### src/rtl/obstacle_spawner.sv
// -----------------------------------------------------------------------------
// obstacle_spawner
//
// Produces the one on-screen obstacle for the T-rex game: where it is, which
// sprite it uses and the bird wing phase. A pseudo-random cactus or bird
// appears at the right screen edge and scrolls left by `speed` pixels each
// video frame. When it reaches the left edge it is removed, a score pulse is
// emitted, and a pseudo-random gap of frames passes before the next spawn.
//
// Ports
//   clk            in   system clock
//   rst            in   asynchronous active-high reset
//   frame_tick     in   one-cycle pulse per video frame
//   game_run       in   1 = advance on frame ticks; 0 = freeze (LFSR still runs)
//   restart        in   synchronous one-cycle clear to the post-reset state
//   speed[3:0]     in   pixels moved per frame; 0 behaves as 1
//   obstacle_x     out  obstacle left column (1023 when parked)
//   obstacle_y     out  obstacle top row
//   obstacle_sel   out  sprite select: 1000 bird, 0100 Cac1S, 0101 Cac1B,
//                       0110 Cac2S, 0111 Cac2B, 0000 none
//   obstacle_valid out  an obstacle is on screen
//   animate_clk    out  bird wing phase, toggles every ANIM_FRAMES frames
//   passed         out  one-cycle pulse when an obstacle leaves the screen
//
// All outputs come straight from registers.
// -----------------------------------------------------------------------------
module obstacle_spawner #(
    parameter int          SPAWN_X     = 640,
    parameter int          GROUND_Y    = 380,
    parameter int          BIRD_Y      = 200,
    parameter int          MIN_GAP     = 30,
    parameter int          ANIM_FRAMES = 8,
    parameter logic [15:0] LFSR_SEED   = 16'hACE1
) (
    input  logic       clk,
    input  logic       rst,
    input  logic       frame_tick,
    input  logic       game_run,
    input  logic       restart,
    input  logic [3:0] speed,
    output logic [9:0] obstacle_x,
    output logic [9:0] obstacle_y,
    output logic [3:0] obstacle_sel,
    output logic       obstacle_valid,
    output logic       animate_clk,
    output logic       passed
);

    // -------------------------------------------------------------------------
    // Constants
    // -------------------------------------------------------------------------
    localparam logic [0:0] ST_GAP    = 1'b0;
    localparam logic [0:0] ST_ACTIVE = 1'b1;

    localparam logic [3:0] SEL_NONE  = 4'b0000;
    localparam logic [3:0] SEL_BIRD  = 4'b1000;
    localparam logic [3:0] SEL_CAC1S = 4'b0100;
    localparam logic [3:0] SEL_CAC1B = 4'b0101;
    localparam logic [3:0] SEL_CAC2S = 4'b0110;
    localparam logic [3:0] SEL_CAC2B = 4'b0111;

    // Parked column is beyond every visible pixel, so the renderer never
    // matches it even if it ignores obstacle_valid.
    localparam logic [9:0] X_PARKED = 10'd1023;
    localparam logic [9:0] X_SPAWN  = 10'(SPAWN_X);
    localparam logic [9:0] Y_SMALL  = 10'(GROUND_Y - 70);
    localparam logic [9:0] Y_BIG    = 10'(GROUND_Y - 100);
    localparam logic [9:0] Y_BIRD   = 10'(BIRD_Y);

    // Gap counter must hold MIN_GAP + 63 (largest random extension).
    localparam int GAP_W  = $clog2(MIN_GAP + 65);
    localparam int ANIM_W = (ANIM_FRAMES > 1) ? $clog2(ANIM_FRAMES) : 1;

    localparam logic [GAP_W-1:0]  GAP_MIN   = GAP_W'(MIN_GAP);
    localparam logic [ANIM_W-1:0] ANIM_LAST = ANIM_W'(ANIM_FRAMES - 1);

    // -------------------------------------------------------------------------
    // State
    // -------------------------------------------------------------------------
    logic [15:0]       r_lfsr;
    logic [0:0]        r_state;
    logic [GAP_W-1:0]  r_gap_cnt;
    logic [ANIM_W-1:0] r_anim_cnt;
    logic              r_anim;
    logic [9:0]        r_x;
    logic [9:0]        r_y;
    logic [3:0]        r_sel;
    logic              r_valid;
    logic              r_passed;

    // -------------------------------------------------------------------------
    // Combinational helpers
    // -------------------------------------------------------------------------
    logic              w_advance;
    logic              w_lfsr_fb;
    logic [3:0]        w_step;
    logic [9:0]        w_step_x;
    logic [GAP_W-1:0]  w_gap_reload;
    logic [3:0]        w_spawn_sel;
    logic [9:0]        w_spawn_y;

    logic [0:0]        w_nxt_state;
    logic [GAP_W-1:0]  w_nxt_gap;
    logic [9:0]        w_nxt_x;
    logic [9:0]        w_nxt_y;
    logic [3:0]        w_nxt_sel;
    logic              w_nxt_valid;
    logic              w_nxt_passed;

    assign w_advance = frame_tick & game_run;

    // Fibonacci LFSR, taps 16,14,13,11 (bit indices 15,13,12,10).
    assign w_lfsr_fb = r_lfsr[15] ^ r_lfsr[13] ^ r_lfsr[12] ^ r_lfsr[10];

    // A zero speed would stall the obstacle forever; treat it as 1.
    assign w_step   = (speed == 4'd0) ? 4'd1 : speed;
    assign w_step_x = {6'd0, w_step};

    assign w_gap_reload = GAP_MIN + GAP_W'(r_lfsr[5:0]);

    // Sprite choice from the low LFSR bits. Cac1S gets two codes so small
    // cacti appear a little more often than big ones.
    always_comb begin
        // NOTE: every always_comb output gets a default before any branch, so
        // no path can leave it unassigned and infer a latch.
        w_spawn_sel = SEL_BIRD;
        w_spawn_y   = Y_BIRD;
        case (r_lfsr[2:0])
            3'd0, 3'd1: begin
                w_spawn_sel = SEL_CAC1S;
                w_spawn_y   = Y_SMALL;
            end
            3'd2: begin
                w_spawn_sel = SEL_CAC2S;
                w_spawn_y   = Y_SMALL;
            end
            3'd3: begin
                w_spawn_sel = SEL_CAC1B;
                w_spawn_y   = Y_BIG;
            end
            3'd4: begin
                w_spawn_sel = SEL_CAC2B;
                w_spawn_y   = Y_BIG;
            end
            default: begin
                w_spawn_sel = SEL_BIRD;
                w_spawn_y   = Y_BIRD;
            end
        endcase
    end

    // Next-state logic for the spawn/scroll FSM and its output registers.
    always_comb begin
        w_nxt_state  = r_state;
        w_nxt_gap    = r_gap_cnt;
        w_nxt_x      = r_x;
        w_nxt_y      = r_y;
        w_nxt_sel    = r_sel;
        w_nxt_valid  = r_valid;
        w_nxt_passed = 1'b0;

        if (w_advance) begin
            case (r_state)
                ST_GAP: begin
                    // Spawn on the tick that finds the counter already at 0,
                    // so a gap of N lasts N+1 frames.
                    if (r_gap_cnt == '0) begin
                        w_nxt_state = ST_ACTIVE;
                        w_nxt_x     = X_SPAWN;
                        w_nxt_y     = w_spawn_y;
                        w_nxt_sel   = w_spawn_sel;
                        w_nxt_valid = 1'b1;
                    end else begin
                        w_nxt_gap = r_gap_cnt - GAP_W'(1);
                    end
                end
                ST_ACTIVE: begin
                    // Only subtract when the result stays positive; anything
                    // that would reach or cross column 0 is a despawn.
                    if (r_x > w_step_x) begin
                        w_nxt_x = r_x - w_step_x;
                    end else begin
                        w_nxt_state  = ST_GAP;
                        w_nxt_gap    = w_gap_reload;
                        w_nxt_x      = X_PARKED;
                        w_nxt_y      = 10'd0;
                        w_nxt_sel    = SEL_NONE;
                        w_nxt_valid  = 1'b0;
                        w_nxt_passed = 1'b1;
                    end
                end
                default: w_nxt_state = ST_GAP;
            endcase
        end
    end

    // -------------------------------------------------------------------------
    // LFSR: free-running every cycle, independent of game_run, so the spawn
    // sequence depends on how long the player spends in each state.
    // -------------------------------------------------------------------------
    always_ff @(posedge clk or posedge rst) begin
        // NOTE: sequential state uses non-blocking assignments so every
        // register samples pre-edge values and simulation matches hardware.
        if (rst) begin
            r_lfsr <= LFSR_SEED;
        end else if (restart) begin
            r_lfsr <= LFSR_SEED;
        end else begin
            r_lfsr <= {r_lfsr[14:0], w_lfsr_fb};
        end
    end

    // -------------------------------------------------------------------------
    // Wing animation: runs in both GAP and ACTIVE so the phase is continuous
    // across obstacles.
    // -------------------------------------------------------------------------
    always_ff @(posedge clk or posedge rst) begin
        if (rst) begin
            r_anim_cnt <= '0;
            r_anim     <= 1'b0;
        end else if (restart) begin
            r_anim_cnt <= '0;
            r_anim     <= 1'b0;
        end else if (w_advance) begin
            if (r_anim_cnt == ANIM_LAST) begin
                r_anim_cnt <= '0;
                r_anim     <= ~r_anim;
            end else begin
                r_anim_cnt <= r_anim_cnt + ANIM_W'(1);
            end
        end
    end

    // -------------------------------------------------------------------------
    // FSM and obstacle output registers. restart outranks frame_tick, so a
    // restart on a despawn tick never produces a passed pulse.
    // -------------------------------------------------------------------------
    always_ff @(posedge clk or posedge rst) begin
        if (rst) begin
            r_state   <= ST_GAP;
            r_gap_cnt <= GAP_MIN;
            r_x       <= X_PARKED;
            r_y       <= 10'd0;
            r_sel     <= SEL_NONE;
            r_valid   <= 1'b0;
            r_passed  <= 1'b0;
        end else if (restart) begin
            r_state   <= ST_GAP;
            r_gap_cnt <= GAP_MIN;
            r_x       <= X_PARKED;
            r_y       <= 10'd0;
            r_sel     <= SEL_NONE;
            r_valid   <= 1'b0;
            r_passed  <= 1'b0;
        end else begin
            r_state   <= w_nxt_state;
            r_gap_cnt <= w_nxt_gap;
            r_x       <= w_nxt_x;
            r_y       <= w_nxt_y;
            r_sel     <= w_nxt_sel;
            r_valid   <= w_nxt_valid;
            r_passed  <= w_nxt_passed;
        end
    end

    // -------------------------------------------------------------------------
    // Outputs
    // -------------------------------------------------------------------------
    assign obstacle_x     = r_x;
    assign obstacle_y     = r_y;
    assign obstacle_sel   = r_sel;
    assign obstacle_valid = r_valid;
    assign animate_clk    = r_anim;
    assign passed         = r_passed;

endmodule

### config.mk
export PLATFORM = ihp-sg13g2
export DESIGN_NAME = obstacle_spawner
export DESIGN_NICKNAME = d
export VERILOG_FILES = /design/src/rtl/obstacle_spawner.sv
export SDC_FILE = /design/constraint.sdc
export NUM_CORES = 1
export LEC_CHECK = 0
export BUFFER_PORTS_ARGS = -buffer_cell sg13g2_buf_4
export CORE_ASPECT_RATIO = 0.7
export CORE_MARGIN = 20
export CORE_UTILIZATION = 51
export DETAILED_ROUTE_END_ITERATION = 16
export PLACE_DENSITY = 0.73
export RECOVER_POWER = 25
export SKIP_LAST_GASP = 1
export SYNTH_ARGS = -nofsm -noshare
export SYNTH_HDL_FRONTEND = slang
export SYNTH_SLANG_ARGS = --single-unit
### constraint.sdc
create_clock -name clk -period 3.76 [get_ports clk]
set_clock_uncertainty 0.2 [all_clocks]
set_input_delay 0.188 -clock clk [delete_from_list [all_inputs] [get_ports clk]]
set_output_delay 0.188 -clock clk [all_outputs]
set_load 0.005 [all_outputs]
### ihp-sg13g2_excerpts/config.mk
# Excerpt of ihp-sg13g2/config.mk
# A value set with ?= is a default, which the design's own settings replace.
export DONT_USE_CELLS += \
sg13g2_lgcp_1 \
sg13g2_sighold \
sg13g2_slgcp_1 \
sg13g2_dfrbp_2
export IO_PLACER_V ?= Metal2
export IO_PLACER_H ?= Metal3
export CORE_MARGIN ?= 17.5
export PLACE_DENSITY ?= 0.65
export MIN_ROUTING_LAYER    ?= Metal2
export MAX_ROUTING_LAYER    ?= Metal5
### ihp-sg13g2_excerpts/tech.lef
# Excerpt of ihp-sg13g2/lef/sg13g2_tech.lef
LAYER Metal1
  TYPE ROUTING ;
  DIRECTION HORIZONTAL ;
  PITCH 0.42 ;
  WIDTH 0.16 ;
END Metal1
LAYER Metal2
  TYPE ROUTING ;
  DIRECTION VERTICAL ;
  PITCH 0.48 ;
  WIDTH 0.20 ;
END Metal2
LAYER Metal3
  TYPE ROUTING ;
  DIRECTION HORIZONTAL ;
  PITCH 0.42 ;
  WIDTH 0.20 ;
END Metal3
LAYER Metal4
  TYPE ROUTING ;
  DIRECTION VERTICAL ;
  PITCH 0.48 ;
  WIDTH 0.20 ;
END Metal4
LAYER Metal5
  TYPE ROUTING ;
  DIRECTION HORIZONTAL ;
  PITCH 0.42 ;
  WIDTH 0.20 ;
END Metal5
# Excerpt of ihp-sg13g2/lef/sg13g2_stdcell.lef
SITE CoreSite
  CLASS CORE ;
  SIZE 0.48 BY 3.78 ;
END CoreSite
### ihp-sg13g2_excerpts/setRC.tcl
# Excerpt of ihp-sg13g2/setRC.tcl
# Resistance in kohm and capacitance in pF, per um of wire. Final timing uses extracted values instead.
set_layer_rc -layer Metal2 -resistance 2.53519E-03 -capacitance 1.69121E-04
set_layer_rc -layer Metal3 -resistance 1.54329E-03 -capacitance 1.82832E-04
set_layer_rc -layer Metal4 -resistance 6.31424E-04 -capacitance 1.66454E-04
set_layer_rc -layer Metal5 -resistance 6.84051E-04 -capacitance 8.57431E-05
set_wire_rc -signal -resistance 2.07259E-03 -capacitance 1.73072E-04
set_wire_rc -clock -resistance 2.48603E-03 -capacitance 1.44812E-04
### ihp-sg13g2_excerpts/cells.lib
/* Parts of the Liberty data used for synthesis and timing (excerpt, values as in the source). It
   holds, for a selection of cell families, the type with the most instances after synthesis of the
   first run. Some cells of the worst setup path after layout of the first run are included. Delay
   tables are given for some arcs of that path, cut to the rows and columns near its slews and
   loads. Everything else is left out. */
/* ihp-sg13g2/lib/sg13g2_stdcell_typ_1p20V_25C.lib */
library (sg13g2_stdcell_typ_1p20V_25C) {
  delay_model : table_lookup;
  capacitive_load_unit (1,pf);
  leakage_power_unit : "1pW";
  time_unit : "1ns";
  voltage_unit : "1V";
  nom_temperature : 25;
  nom_voltage : 1.2;
  operating_conditions (sg13g2_stdcell_typ_1p20V_25C) {
    process : 1;
    temperature : 25;
    voltage : 1.2;
  }
  lu_table_template (TIMING_DELAY_7x7ds1) {
    variable_1 : input_net_transition;
    variable_2 : total_output_net_capacitance;
  }
  cell (sg13g2_a21oi_1) {
    area : 9.072;
    cell_leakage_power : 114.477;
    pin (Y) {
      direction : "output";
      function : "!((A1*A2)+B1)";
    }
    pin (A1) {
      direction : "input";
      capacitance : 0.00301392;
    }
    pin (A2) {
      direction : "input";
      capacitance : 0.00304949;
    }
    pin (B1) {
      direction : "input";
      capacitance : 0.00287829;
    }
  }
  cell (sg13g2_and2_1) {
    area : 9.072;
    pin (X) {
      direction : "output";
      function : "(A*B)";
      timing () {
        related_pin : "A";
        timing_sense : positive_unate;
        timing_type : combinational;
        cell_fall (TIMING_DELAY_7x7ds1) {
          index_1 ("0.0186, 0.0966");
          index_2 ("0.001, 0.0234");
          values ( \
            "0.0563805, 0.112298", \
            "0.0899375, 0.147249" \
          );
        }
      }
    }
    pin (A) {
      direction : "input";
      capacitance : 0.00254256;
    }
    pin (B) {
      direction : "input";
      capacitance : 0.00253612;
    }
  }
  cell (sg13g2_dfrbpq_1) {
    area : 48.9888;
    cell_leakage_power : 510.516;
    pin (Q) {
      direction : "output";
      function : "IQ";
      timing () {
        related_pin : "CLK";
        timing_sense : non_unate;
        timing_type : rising_edge;
        cell_fall (TIMING_DELAY_7x7ds1) {
          index_1 ("0.0186, 0.0966");
          index_2 ("0.0234, 0.039, 0.0648");
          values ( \
            "0.209118, 0.243731, 0.300859", \
            "0.246853, 0.281603, 0.338701" \
          );
        }
      }
    }
    pin (CLK) {
      direction : "input";
      capacitance : 0.00276968;
    }
    pin (D) {
      direction : "input";
      capacitance : 0.00141962;
    }
    pin (RESET_B) {
      direction : "input";
      capacitance : 0.00508666;
    }
    ff (IQ,IQN) {
      clear : "RESET_B'";
      clocked_on : "CLK";
      next_state : "D";
    }
  }
  cell (sg13g2_inv_1) {
    area : 5.4432;
    cell_leakage_power : 63.0032;
    pin (Y) {
      direction : "output";
      function : "!(A)";
    }
    pin (A) {
      direction : "input";
      capacitance : 0.00286745;
    }
  }
  cell (sg13g2_nand4_1) {
    area : 10.8864;
    pin (Y) {
      direction : "output";
      function : "!(A*B*C*D)";
      timing () {
        related_pin : "D";
        timing_sense : negative_unate;
        timing_type : combinational;
        cell_fall (TIMING_DELAY_7x7ds1) {
          index_1 ("0.0186, 0.0966");
          index_2 ("0.001, 0.0234");
          values ( \
            "0.0829563, 0.26089", \
            "0.108794, 0.289985" \
          );
        }
      }
    }
    pin (A) {
      direction : "input";
      capacitance : 0.00287103;
    }
    pin (B) {
      direction : "input";
      capacitance : 0.00301034;
    }
    pin (C) {
      direction : "input";
      capacitance : 0.00302907;
    }
    pin (D) {
      direction : "input";
      capacitance : 0.00299934;
    }
  }
  cell (sg13g2_nor2_1) {
    area : 7.2576;
    cell_leakage_power : 82.9235;
    pin (Y) {
      direction : "output";
      function : "!(A+B)";
    }
    pin (A) {
      direction : "input";
      capacitance : 0.00304068;
    }
    pin (B) {
      direction : "input";
      capacitance : 0.00291906;
    }
  }
  cell (sg13g2_o21ai_1) {
    area : 9.072;
    cell_leakage_power : 126.64;
    pin (Y) {
      direction : "output";
      function : "!((A1+A2)*B1)";
    }
    pin (A1) {
      direction : "input";
      capacitance : 0.00337155;
    }
    pin (A2) {
      direction : "input";
      capacitance : 0.0033406;
    }
    pin (B1) {
      direction : "input";
      capacitance : 0.00320963;
    }
  }
  cell (sg13g2_or4_1) {
    area : 14.5152;
    pin (X) {
      direction : "output";
      function : "(A+B+C+D)";
      timing () {
        related_pin : "D";
        timing_sense : positive_unate;
        timing_type : combinational;
        cell_rise (TIMING_DELAY_7x7ds1) {
          index_1 ("0.174, 0.3294, 0.6408");
          index_2 ("0.0234, 0.039");
          values ( \
            "0.186683, 0.230225", \
            "0.222901, 0.266401", \
            "0.276421, 0.319606" \
          );
        }
      }
    }
    pin (A) {
      direction : "input";
      capacitance : 0.00258785;
    }
    pin (B) {
      direction : "input";
      capacitance : 0.00249715;
    }
    pin (C) {
      direction : "input";
      capacitance : 0.00246439;
    }
    pin (D) {
      direction : "input";
      capacitance : 0.00238229;
    }
  }
}
Cells and area after synthesis of the first run, for the excerpt's cell types.
Cells by type: dfrbpq_1 (count 46, area 2253.5 µm²); nor2_1 (count 35, area 254.0 µm²); o21ai_1 (count 21, area 190.5 µm²); inv_1 (count 19, area 103.4 µm²); a21oi_1 (count 15, area 136.1 µm²); nand4_1 (count 11, area 119.8 µm²); and2_1 (count 9, area 81.6 µm²); or4_1 (count 6, area 87.1 µm²); other types (29) (count 148, area 1699.9 µm²); total (count 310, area 4925.9 µm²).

Slew, load and delay along the final worst setup path of the first run. Loads are pin plus wire capacitance. Wire resistance can move a delay away from a plain table lookup.

Kind: register to register. Clock arrival at the launching flip-flop: 0.2283 ns.

Arc by arc: dfrbpq_1 (timing arc CLK to Q, edge in and out rise to fall, wire delay to the input 0.0000 ns, input transition 0.0429 ns, load capacitance 0.0285 pF, cell delay 0.2319 ns); and2_1 (timing arc A to X, edge in and out fall to fall, wire delay to the input 0.0004 ns, input transition 0.0929 ns, load capacitance 0.0180 pF, cell delay 0.1316 ns); a221oi_1 (timing arc B1 to Y, edge in and out fall to rise, wire delay to the input 0.0001 ns, input transition 0.0651 ns, load capacitance 0.0215 pF, cell delay 0.2968 ns); or4_1 (timing arc D to X, edge in and out rise to rise, wire delay to the input 0.0003 ns, input transition 0.3236 ns, load capacitance 0.0303 pF, cell delay 0.2406 ns); nand4_1 (timing arc B to Y, edge in and out rise to fall, wire delay to the input 0.0004 ns, input transition 0.1312 ns, load capacitance 0.0264 pF, cell delay 0.3185 ns); buf_1 (timing arc A to X, edge in and out fall to fall, wire delay to the input 0.0003 ns, input transition 0.3132 ns, load capacitance 0.0251 pF, cell delay 0.1951 ns); nand4_1 (timing arc C to Y, edge in and out fall to rise, wire delay to the input 0.0002 ns, input transition 0.0872 ns, load capacitance 0.0037 pF, cell delay 0.0702 ns); nand4_1 (timing arc D to Y, edge in and out rise to fall, wire delay to the input 0.0000 ns, input transition 0.0610 ns, load capacitance 0.0032 pF, cell delay 0.1149 ns).

Arrival time: 1.8294 ns. Data required time: 3.6668 ns. Setup slack: 1.8373 ns.

==> results of run 1 <==
==> metrics by stage <==
stage / utilization (%) / hold WS [ns]
2_1_floorplan: - / 0.0144
3_3_place_gp: 56.4 / 0.0160
3_5_place_dp: 56.4 / 0.0216
4_1_cts: 58.3 / 0.00170
5_1_grt: 58.2 / 0.00648
6_report: 58.2 / 0.0106
==> power breakdown <==
group / total [mW] / switching, mW / internal, mW
registers: 0.771 / 0.0419 / 0.729
logic: 0.221 / 0.123 / 0.0974
clock network: 0.195 / 0.105 / 0.0895
total: 1.19 / 0.270 / 0.916
==> timing repair <==
action | CTS | global route
hold buffers | 2 | 0
hold endpoints to repair | 1 | 0
gates resized for setup | 0 | 0
setup buffers | 0 | 0
==> worst paths after layout <==
check | from | end | depth (start not counted)
hold reg to reg | r_lfsr[9] | r_lfsr[10] | 1
min in group asynchronous | rst | r_lfsr[3] | 2
hold / removal | game_run | r_state | 3
setup reg to reg | obstacle_x[0] | r_gap_cnt[1] | 7
setup / recovery | obstacle_x[0] | r_gap_cnt[1] | 7
max in group asynchronous | rst | obstacle_x[9] | 4
==> synthesized netlist by cell type, drive strengths merged, types with 4 or more instances <==
cell type | count | area, µm²
nand4 | 11 | 120
and3 | 4 | 50.8
a21oi | 15 | 136
xor2 | 4 | 58.1
a21o | 9 | 114
nand3 | 12 | 109
nand2b | 6 | 54.4
a221oi | 10 | 145
nor2 | 35 | 254
nand2 | 12 | 90.7
and2 | 9 | 81.6
o21ai | 21 | 191
or2 | 4 | 38.1
inv | 20 | 111
buf | 25 | 319
nor2b | 15 | 136
nor4 | 8 | 98.0
a22oi | 6 | 65.1
xnor2 | 10 | 145
or4 | 7 | 103
mux2 | 4 | 72.6
nor3 | 10 | 90.7
dfrbpq | 46 | 2250
==> worst max-delay path, cell delays in order, from the launching register on <==
cell and delay [ns]:
dfrbpq_1 0.23, and2_1 0.13, a221oi_1 0.30, or4_1 0.24, nand4_1 0.32, buf_1 0.20
nand4_1 0.07, nand4_1 0.11
==> cell families after synthesis <==
family                 Yosys count  share of synthesized area (%)
multiplexers                     4                           1.47
flip-flops                      46                           45.7
XOR/XNOR                        14                           4.13
AND/OR/NAND/NOR                139                           26.6
other                            1                          0.147
buffers and inverters           45                           8.73
AO/OA/AOI/OAI                   61                           13.2
==> layer usage <==
layer	global-route usage, %	vias to the layer above
Metal1	-	1200
Metal2	14.1	1038
Metal3	13.1	41
Metal4	0	2
Metal5	0	-
==> cells in the final DEF (no fill, tap or decap), types with 9 or more instances in the layout <==
| master | netlist | routed |
|---|---|---|
| nand2_1 | 11 | 11 |
| and2_1 | 9 | 9 |
| nand4_1 | 11 | 11 |
| buf_1 | 13 | 22 |
| o21ai_1 | 21 | 21 |
| xnor2_1 | 10 | 10 |
| a21o_1 | 9 | 9 |
| nor2b_1 | 15 | 15 |
| nor3_1 | 10 | 10 |
| buf_4 | 4 | 40 |
| nor2_1 | 35 | 35 |
| a21oi_1 | 15 | 15 |
| a221oi_1 | 10 | 10 |
| dfrbpq_1 | 46 | 46 |
| nand3_1 | 12 | 12 |
| inv_1 | 19 | 21 |
==> layout make-up <==
type / count / area (µm²)
Fill cell: 517 / 3880
Clock inverter: 2 / 10.9
Timing Repair Buffer: 56 / 657
Inverter: 20 / 111
Clock buffer: 9 / 131
Multi-Input combinational cell: 218 / 2240
Tie cell: 2 / 14.5
Sequential cell: 46 / 2250
==> state kept, by name, indices dropped and copies added (netlist names) <==
name,cells
obstacle_sel,3
obstacle_x,10
r_anim_cnt,3
r_lfsr,16
passed,1
obstacle_y,3
r_gap_cnt,7
obstacle_valid,1
animate_clk,1
r_state,1
==> run metrics, run 1 <==
final max-slew violation count 0; H-tree depth 3; # IOs 36; clock root cell buf_4; critical path launch point type flop; TritonCTS clock tree built; synthesized area per cell around 16 µm²; Worst Path Required 3.67 ns; Post-Layout Cell Count roughly 350; via count 2,281; Die H ~120 µm; initial antenna violation count 0; Starting Density between 50% and 60%; setup slack after layout ~1.8 ns; Final Instance Area about 5400 µm²; register bit total from synthesis 46; Synth Flop Type dfrbpq_1; first-pass GRT wire length 14.5 mm; number of global-route vias before repair ~2,400; ANT cells 0; total power approximately 1.2 mW; Pleak between 200 and 300 nW; placed cell count 340; synthesized cell area roughly 5000 µm²; DRC 0; pre-CTS setup slack 1.76 ns; wl on Metal2 3.95 mm; Routed Antenna Nets 0; Metal3 Routed Length a little under 5 mm; clock latency on the worst-skew pair roughly 0.23 ns; chip width ~160 µm; Final Wtd Congestion approximately 0.48; YS warnings 1; Setup TNS 0 ns; Worst Tran Pin Value 0.324 ns; Row Count 21; pins over their fanout limit 0; worst rel slew slack 87.1%; # Taps 0; CP arrival ~1.8 ns; status completed; Max VDD drop ~3.3 mV; Total Routing Usage GR between 6 and 7%; Metal4 routed wirelength roughly 170 µm; critical path fanouts, max 7; Post-Synthesis Cells 310; worst setup path class reg2reg; Reg2Reg Setup Slack ~1.8 ns; pin count of the biggest net entering global routing 9; CP Capture Type flop; Setup Viol. Count Final 0; gr ovfl total 0; DR pass1 iterations 4; Hold Crit Class in2reg; fraction of layout cells with a size suffix above 1 about an eighth; Final period util 51.1%; Post-Route WL between 8 and 9 mm; total of max-cap violations 0; highest clock rate between 500 and 600 MHz; placed cell area between 5000 and 6000 µm²; pwr dens ~220 nW/µm²; Fin. Hold Viols 0; cts bufs inserted 9; register area share after synthesis between 40% and 50%; vias per cell about 6.5; Area growth syn-to-layout 9.87%; fin nets 362; hpwl dp between 7 and 8 mm; PortBufs 33; Die Area ~19,000 µm²; routed length per instance between 20 and 30 µm; Max Used Layer Metal5; RSZ-0062 raised after global routing false; core area around 9300 µm²; clk sink count 46; CTS Buffer Depth 2; crit path time final approximately 1.9 ns; 1st-iter DRT viols 90; Yosys cell types 37; Reg clk slew, reported paths roughly 0.050 ns
Power figures use the tool's default switching activity.
==> run 2: changes to the inputs <==
Settings changed: PLACE_DENSITY 0.73 to 0.76.
Clock period 3.76 ns to 1.62 ns, I/O delays scaled along.
==> run 2 against run 1 <==
  * First-iteration DRC count is 1.1% higher
  * Critical path type unchanged
  * Clock power up 130%
  * Largest cell class is now multi-input combinational cells
  * Critical endpoint is now obstacle_sel[0]
  * Non-clock buffer count grew 49
  * Final area grew 8.5%
==> run metrics, run 2 (synthesis gave the netlist of run 1 again) <==
status completed; Setup Viol. Count Final 0; clk sink count 46; Total Routing Usage GR 7.03%; most frequent cells in the layout buf_1 (55), dfrbpq_1 (42), nor2_1 (34), buf_4 (24); via count between 2,000 and 3,000; Routed Antenna Nets 0; Fin. Hold Viols 0; Hold Crit Class reg2reg; clock latency on the worst-skew pair 0.23 ns; worst rel slew slack 90.2%; gr ovfl total 0; Row Count 21; Reg2Reg Setup Slack about 0.013 ns; Post-Route WL around 10 mm; critical path launch point type flop; Area growth syn-to-layout 19.2%; Final Wtd Congestion 0.472; final max-slew violation count 0; wl on Metal2 4.62 mm; # IOs 36; pins over their fanout limit 0; clock root cell buf_4; CTS Buffer Depth 2; sequential power share around 62%; PortBufs 33; initial antenna violation count 0; hpwl dp between 7 and 8 mm; Pleak ~240 nW; H-tree depth 3; P_sw 663 µW; CP arrival approximately 1.5 ns; cts bufs inserted 9; DR pass1 iterations 4; pin count of the biggest net entering global routing 9; Worst Tran Pin Value 0.245 ns; Setup TNS 0 ns; cell breakdown of the critical path nand3b_1 > nor4_2 > a21oi_2 > a21oi_1 > nand2_2 > a21o_1; Reg clk slew, reported paths 0.05 ns; Comb pwr share between 20 and 25%; Metal4 routed wirelength approximately 400 µm; Final Instance Area approximately 5900 µm²; pwr dens ~490 nW/µm²; TritonCTS clock tree built; clock share of power between 10% and 20%; fin nets a little over 400; number of global-route vias before repair around 2,600; critical path fanouts, max 7; Worst Path Required 1.53 ns; core area around 9300 µm²; placed cell area 5430 µm²; fraction of layout cells with a size suffix above 1 between 10% and 20%; vias per cell between 6 and 7; DRC 0; sw frac 23.1%; 1st-iter DRT viols 91; most common cell after layout, fill and taps aside buf_1; max reg flops 16; crit path time final approximately 1.6 ns; total of max-cap violations 0; Metal3 Routed Length around 4.9 mm; worst setup path class reg2reg; Final period util between 90% and 100%; Starting Density roughly 53%; ANT cells 0; Largest Register r_lfsr; RSZ-0062 raised after global routing true; Die H about 120 µm; routed length per instance 24.6 µm; Die Area roughly 19,000 µm²; Internal approximately 2.2 mW; # Taps 0; Slowest cell on crit path nor4_2; Max VDD drop 8.61 mV; CP Capture Type flop; highest clock rate 622 MHz; first-pass GRT wire length roughly 16 mm; chip width 157 µm; CP max stage delay between 0.2 and 0.3 ns
[run 2: changes by cell type in the layout (fill, tap and decap cells not counted), moves of 2 or more]
cell           previous run  this run
dfrbpq_1                 46        42
buf_4                    40        24
a21oi_1                  15        13
dlygate4sd3_1             2         5
dlygate4sd2_1             1        18
a21oi_2                   0         2
dfrbpq_2                  0         4
buf_2                     0        11
buf_1                    22        55
[run 2: area by class of cell]
cell class / count / area [µm²]
clock inverters: 2 / 10.9
inverters: 20 / 111
tie cells: 2 / 14.5
repair buffers: 105 / 1080
clock buffers: 9 / 131
fillers: 483 / 3420
flip-flops and latches: 46 / 2260
multi-input cells: 218 / 2260
[run 2: power groups by stage]
stage | combinational, mW | sequential (mW) | clock [mW]
2_1_floorplan | 0.390 | 1.77 | 0
3_3_place_gp | 0.543 | 1.79 | 0
3_5_place_dp | 0.560 | 1.79 | 0
4_1_cts | 0.583 | 1.77 | 0.460
5_1_grt | 0.704 | 1.79 | 0.497
6_report | 0.639 | 1.78 | 0.449
[run 2: routing by layer]
metal / vias to the layer above / track usage (%) / part of all wire [%]
Metal5: - / 0 / 0
Metal3: 71 / 12.3 / 49
Metal2: 1187 / 16.3 / 47
Metal4: 0 / 0.0248 / 4.0
Metal1: 1297 / - / -
[run 2: final timing paths]
check	end	from	cells after the start
worst min register to register	r_lfsr[8]	r_lfsr[7]	1
worst min-delay path	r_lfsr[8]	r_lfsr[7]	1
worst max-delay path	obstacle_sel[0]	r_gap_cnt[1]	6
worst max register to register	obstacle_sel[0]	r_gap_cnt[1]	6
max in group asynchronous	obstacle_sel[2]	rst	5
min in group asynchronous	r_lfsr[8]	rst	3
[run 2: stage by stage]
step                      hold slack [ns]  worst slack (ns)  utilization (%)  total power, mW  std cells
after floorplan                  -0.00101            0.0901                -             2.16        311
final                              0.0376            0.0132             63.2             2.87        402
after CTS                          0.0422          -0.00677             61.5             2.82        385
after global placement             0.0157          -0.00357             58.5             2.33        364
after detailed placement           0.0244           -0.0485             58.5             2.35        364
after global routing               0.0551           -0.0836             63.2             2.99        402
[run 2: critical path: cells and delay by family (launching register included)]
kind | cells | cell delay (ns)
simple gates | 3 | 0.58
compound gates | 3 | 0.49
flops | 1 | 0.22
[run 2: timing repair]
action | CTS | global route
endpoints found under the setup margin | 3 | 26
pin swaps | 0 | 22
resized for setup | 1 | 15
cloned | 0 | 0
hold buffers | 5 | 0
hold endpoints to repair | 10 | 0
setup buffers | 5 | 17
==> run 3: changes to the inputs <==
Settings changed: BUFFER_PORTS_ARGS -buffer_cell sg13g2_buf_4 to not set, DONT_BUFFER_PORTS set to 1, PLACE_DENSITY 0.76 to 0.71.
==> run 3 against run 2 <==
  * The run now ends with negative hold slack, negative setup slack unresolved
  * Global-route usage is 0.059 points lower
  * Total power is 1.3% lower
  * Critical path depth stayed put
  * Die area stayed put
  * First-iteration DRC count is 11% higher
  * Clock power hardly changed
  * Worst hold slack worse by 0.041 ns
  * Via count is 1.1% lower
==> run metrics, run 3 (synthesis gave the netlist of run 1 again) <==
status finished with violations; failing checks negative hold slack, negative setup slack; Total Routing Usage GR 6.97%; core area around 9300 µm²; Worst Tran Pin Value ~0.25 ns; pin count of the biggest net entering global routing 27; # IOs 36; Die Area 19,200 µm²; Setup TNS -0.0551 ns; number of global-route vias before repair roughly 2,500; Critical Path Source obstacle_x[0]; Reg2Reg Launch Point obstacle_x[0]; Reg clk slew, reported paths 0.05 ns; CTS Buffer Depth 2; Max VDD drop 9.87 mV; Routed Antenna Nets 0; area of the multi-input gates around 2300 µm²; first-pass GRT wire length between 15 and 20 mm; Hold Crit Class in2reg; Worst Path Required 1.50 ns; worst rel slew slack 90.0%; H-tree depth 3; CP max stage delay 0.23 ns; Area growth syn-to-layout 16.5%; via count 2,528; worst setup path class reg2reg; vias per cell around 6.5; grt peak-use layer Metal2; most frequent CP cell a221oi_1; pins over their fanout limit 0; fillers slightly below 500; ANT cells 0; gr ovfl total 0; setup slack after layout -0.0354 ns; crit path time final roughly 1.7 ns; Post-Route WL approximately 9.7 mm; Slowest cell on crit path a221oi_1; cell breakdown of the critical path and2_2 > a221oi_1 > or4_2 > and4_1 > o21ai_1 > a221oi_1; clk sink count 46; Metal3 Usage GRT between 10% and 20%; placed cell area slightly below 5000 µm²; Seq. cell area between 2000 and 2500 µm²; Final Instance Area between 5000 and 6000 µm²; most frequent cells in the layout buf_1 (50), dfrbpq_1 (43), nor2_1 (35), dlygate4sd3_1 (31); Die H 122 µm; Starting Density between 50% and 60%; critical path launch point type flop; Internal about 2.2 mW; fin nets between 300 and 400; clock share of power between 15 and 20%; Largest Register r_lfsr; cts bufs inserted 9; Setup Viol. Count Final 3; PortBufs 0; RSZ-0062 raised after global routing true; Final Wtd Congestion 0.480; clock latency on the worst-skew pair 0.24 ns; routed length per instance between 20 and 30 µm; initial antenna violation count 0; highest clock rate slightly above 600 MHz; Metal2 global-route usage 16.0%; P_sw between 600 and 700 µW; clock root cell buf_4; Metal4 Usage GRT 0.124%; total of max-cap violations 0; 1st-iter DRT viols around 100; sequential power share 62.3%; most common cell after layout, fill and taps aside buf_1; Pleak ~260 nW; CP arrival around 1.5 ns; DRC 0; CP Capture Type flop; final max-slew violation count 0; chip width 157 µm; Row Count 21; Final Hold Slack -0.00310 ns; pwr dens between 400 and 500 nW/µm²; # Taps 0; hpwl dp between 6 and 7 mm; TritonCTS clock tree built; Final period util 102%; critical path fanouts, max 6; max reg flops 16; Comb pwr share 21.7%; DR pass1 iterations 4; sw frac 22.8%; HP Start restart; fraction of layout cells with a size suffix above 1 between 8 and 9%; Fin. Hold Viols 1
## run 3: cell types whose count changed in the layout (fill, tap and decap cells not counted), moves of 4 or more
cell | previous run | this run
dlygate4sd3_1 | 5 | 31
dlygate4sd2_1 | 18 | 0
buf_1 | 55 | 50
buf_4 | 24 | 10
buf_2 | 11 | 7
## run 3: final cells by class
class                   instances  share of cell area, %
multi-input cells             218                   39.5
flip-flops and latches         46                   39.4
clock inverters                 2                  0.190
clock buffers                   9                   2.28
tie cells                       2                  0.253
inverters                      20                   1.93
repair buffers                 89                   16.5
## run 3: worst max-delay path: cells and delay by family (launching register included)
kind,cells,cell delay (ns)
and+or+nand+nor,3,0.51
AOI/OAI and AO/OA,3,0.59
DFF,1,0.21
## run 3: final timing paths
path	endpoint	slack, ns	cells past startpoint
min	r_gap_cnt[2]	-0.003	4
min in group asynchronous	r_lfsr[2]	0.31	2
max reg2reg	obstacle_x[4]	-0.04	6
max	obstacle_x[4]	-0.04	6
max in group asynchronous	r_lfsr[1]	0.41	4
min reg2reg	r_gap_cnt[5]	0.12	2
## run 3: what timing repair did
action	CTS	global route
cloned	0	0
gates resized for setup	3	12
hold endpoints to repair	37	0
endpoints found under the setup margin	3	24
pin swaps	3	18
hold buffers	31	0
setup buffers	6	15
## run 3: per-layer routing
layer   part of all wire, %  routed length (µm)  up-vias
Metal5                    0                   0        -
Metal4                  3.8                 368        0
Metal3                   51                4910       82
Metal2                   46                4410     1177
Metal1                    -                   -     1269
## run 3: through the flow
| stage | total power [mW] | worst slack [ns] | cells | utilization, % |
|---|---|---|---|---|
| final | 2.83 | -0.0354 | 386 | 61.7 |
| after global routing | 2.95 | -0.105 | 386 | 61.7 |
| after CTS | 2.79 | -0.00334 | 371 | 60.2 |
| after detailed placement | 2.28 | -0.0209 | 323 | 52.6 |
| after global placement | 2.26 | 0.0235 | 323 | 52.6 |
| after floorplan | 2.16 | 0.0901 | 311 | - |
## run 3: power groups by stage
stage	registers, mW	clock network [mW]	logic, mW
2_1_floorplan	1.77	0	0.390
3_3_place_gp	1.77	0	0.489
3_5_place_dp	1.78	0	0.501
4_1_cts	1.76	0.463	0.568
5_1_grt	1.77	0.505	0.676
6_report	1.76	0.451	0.615
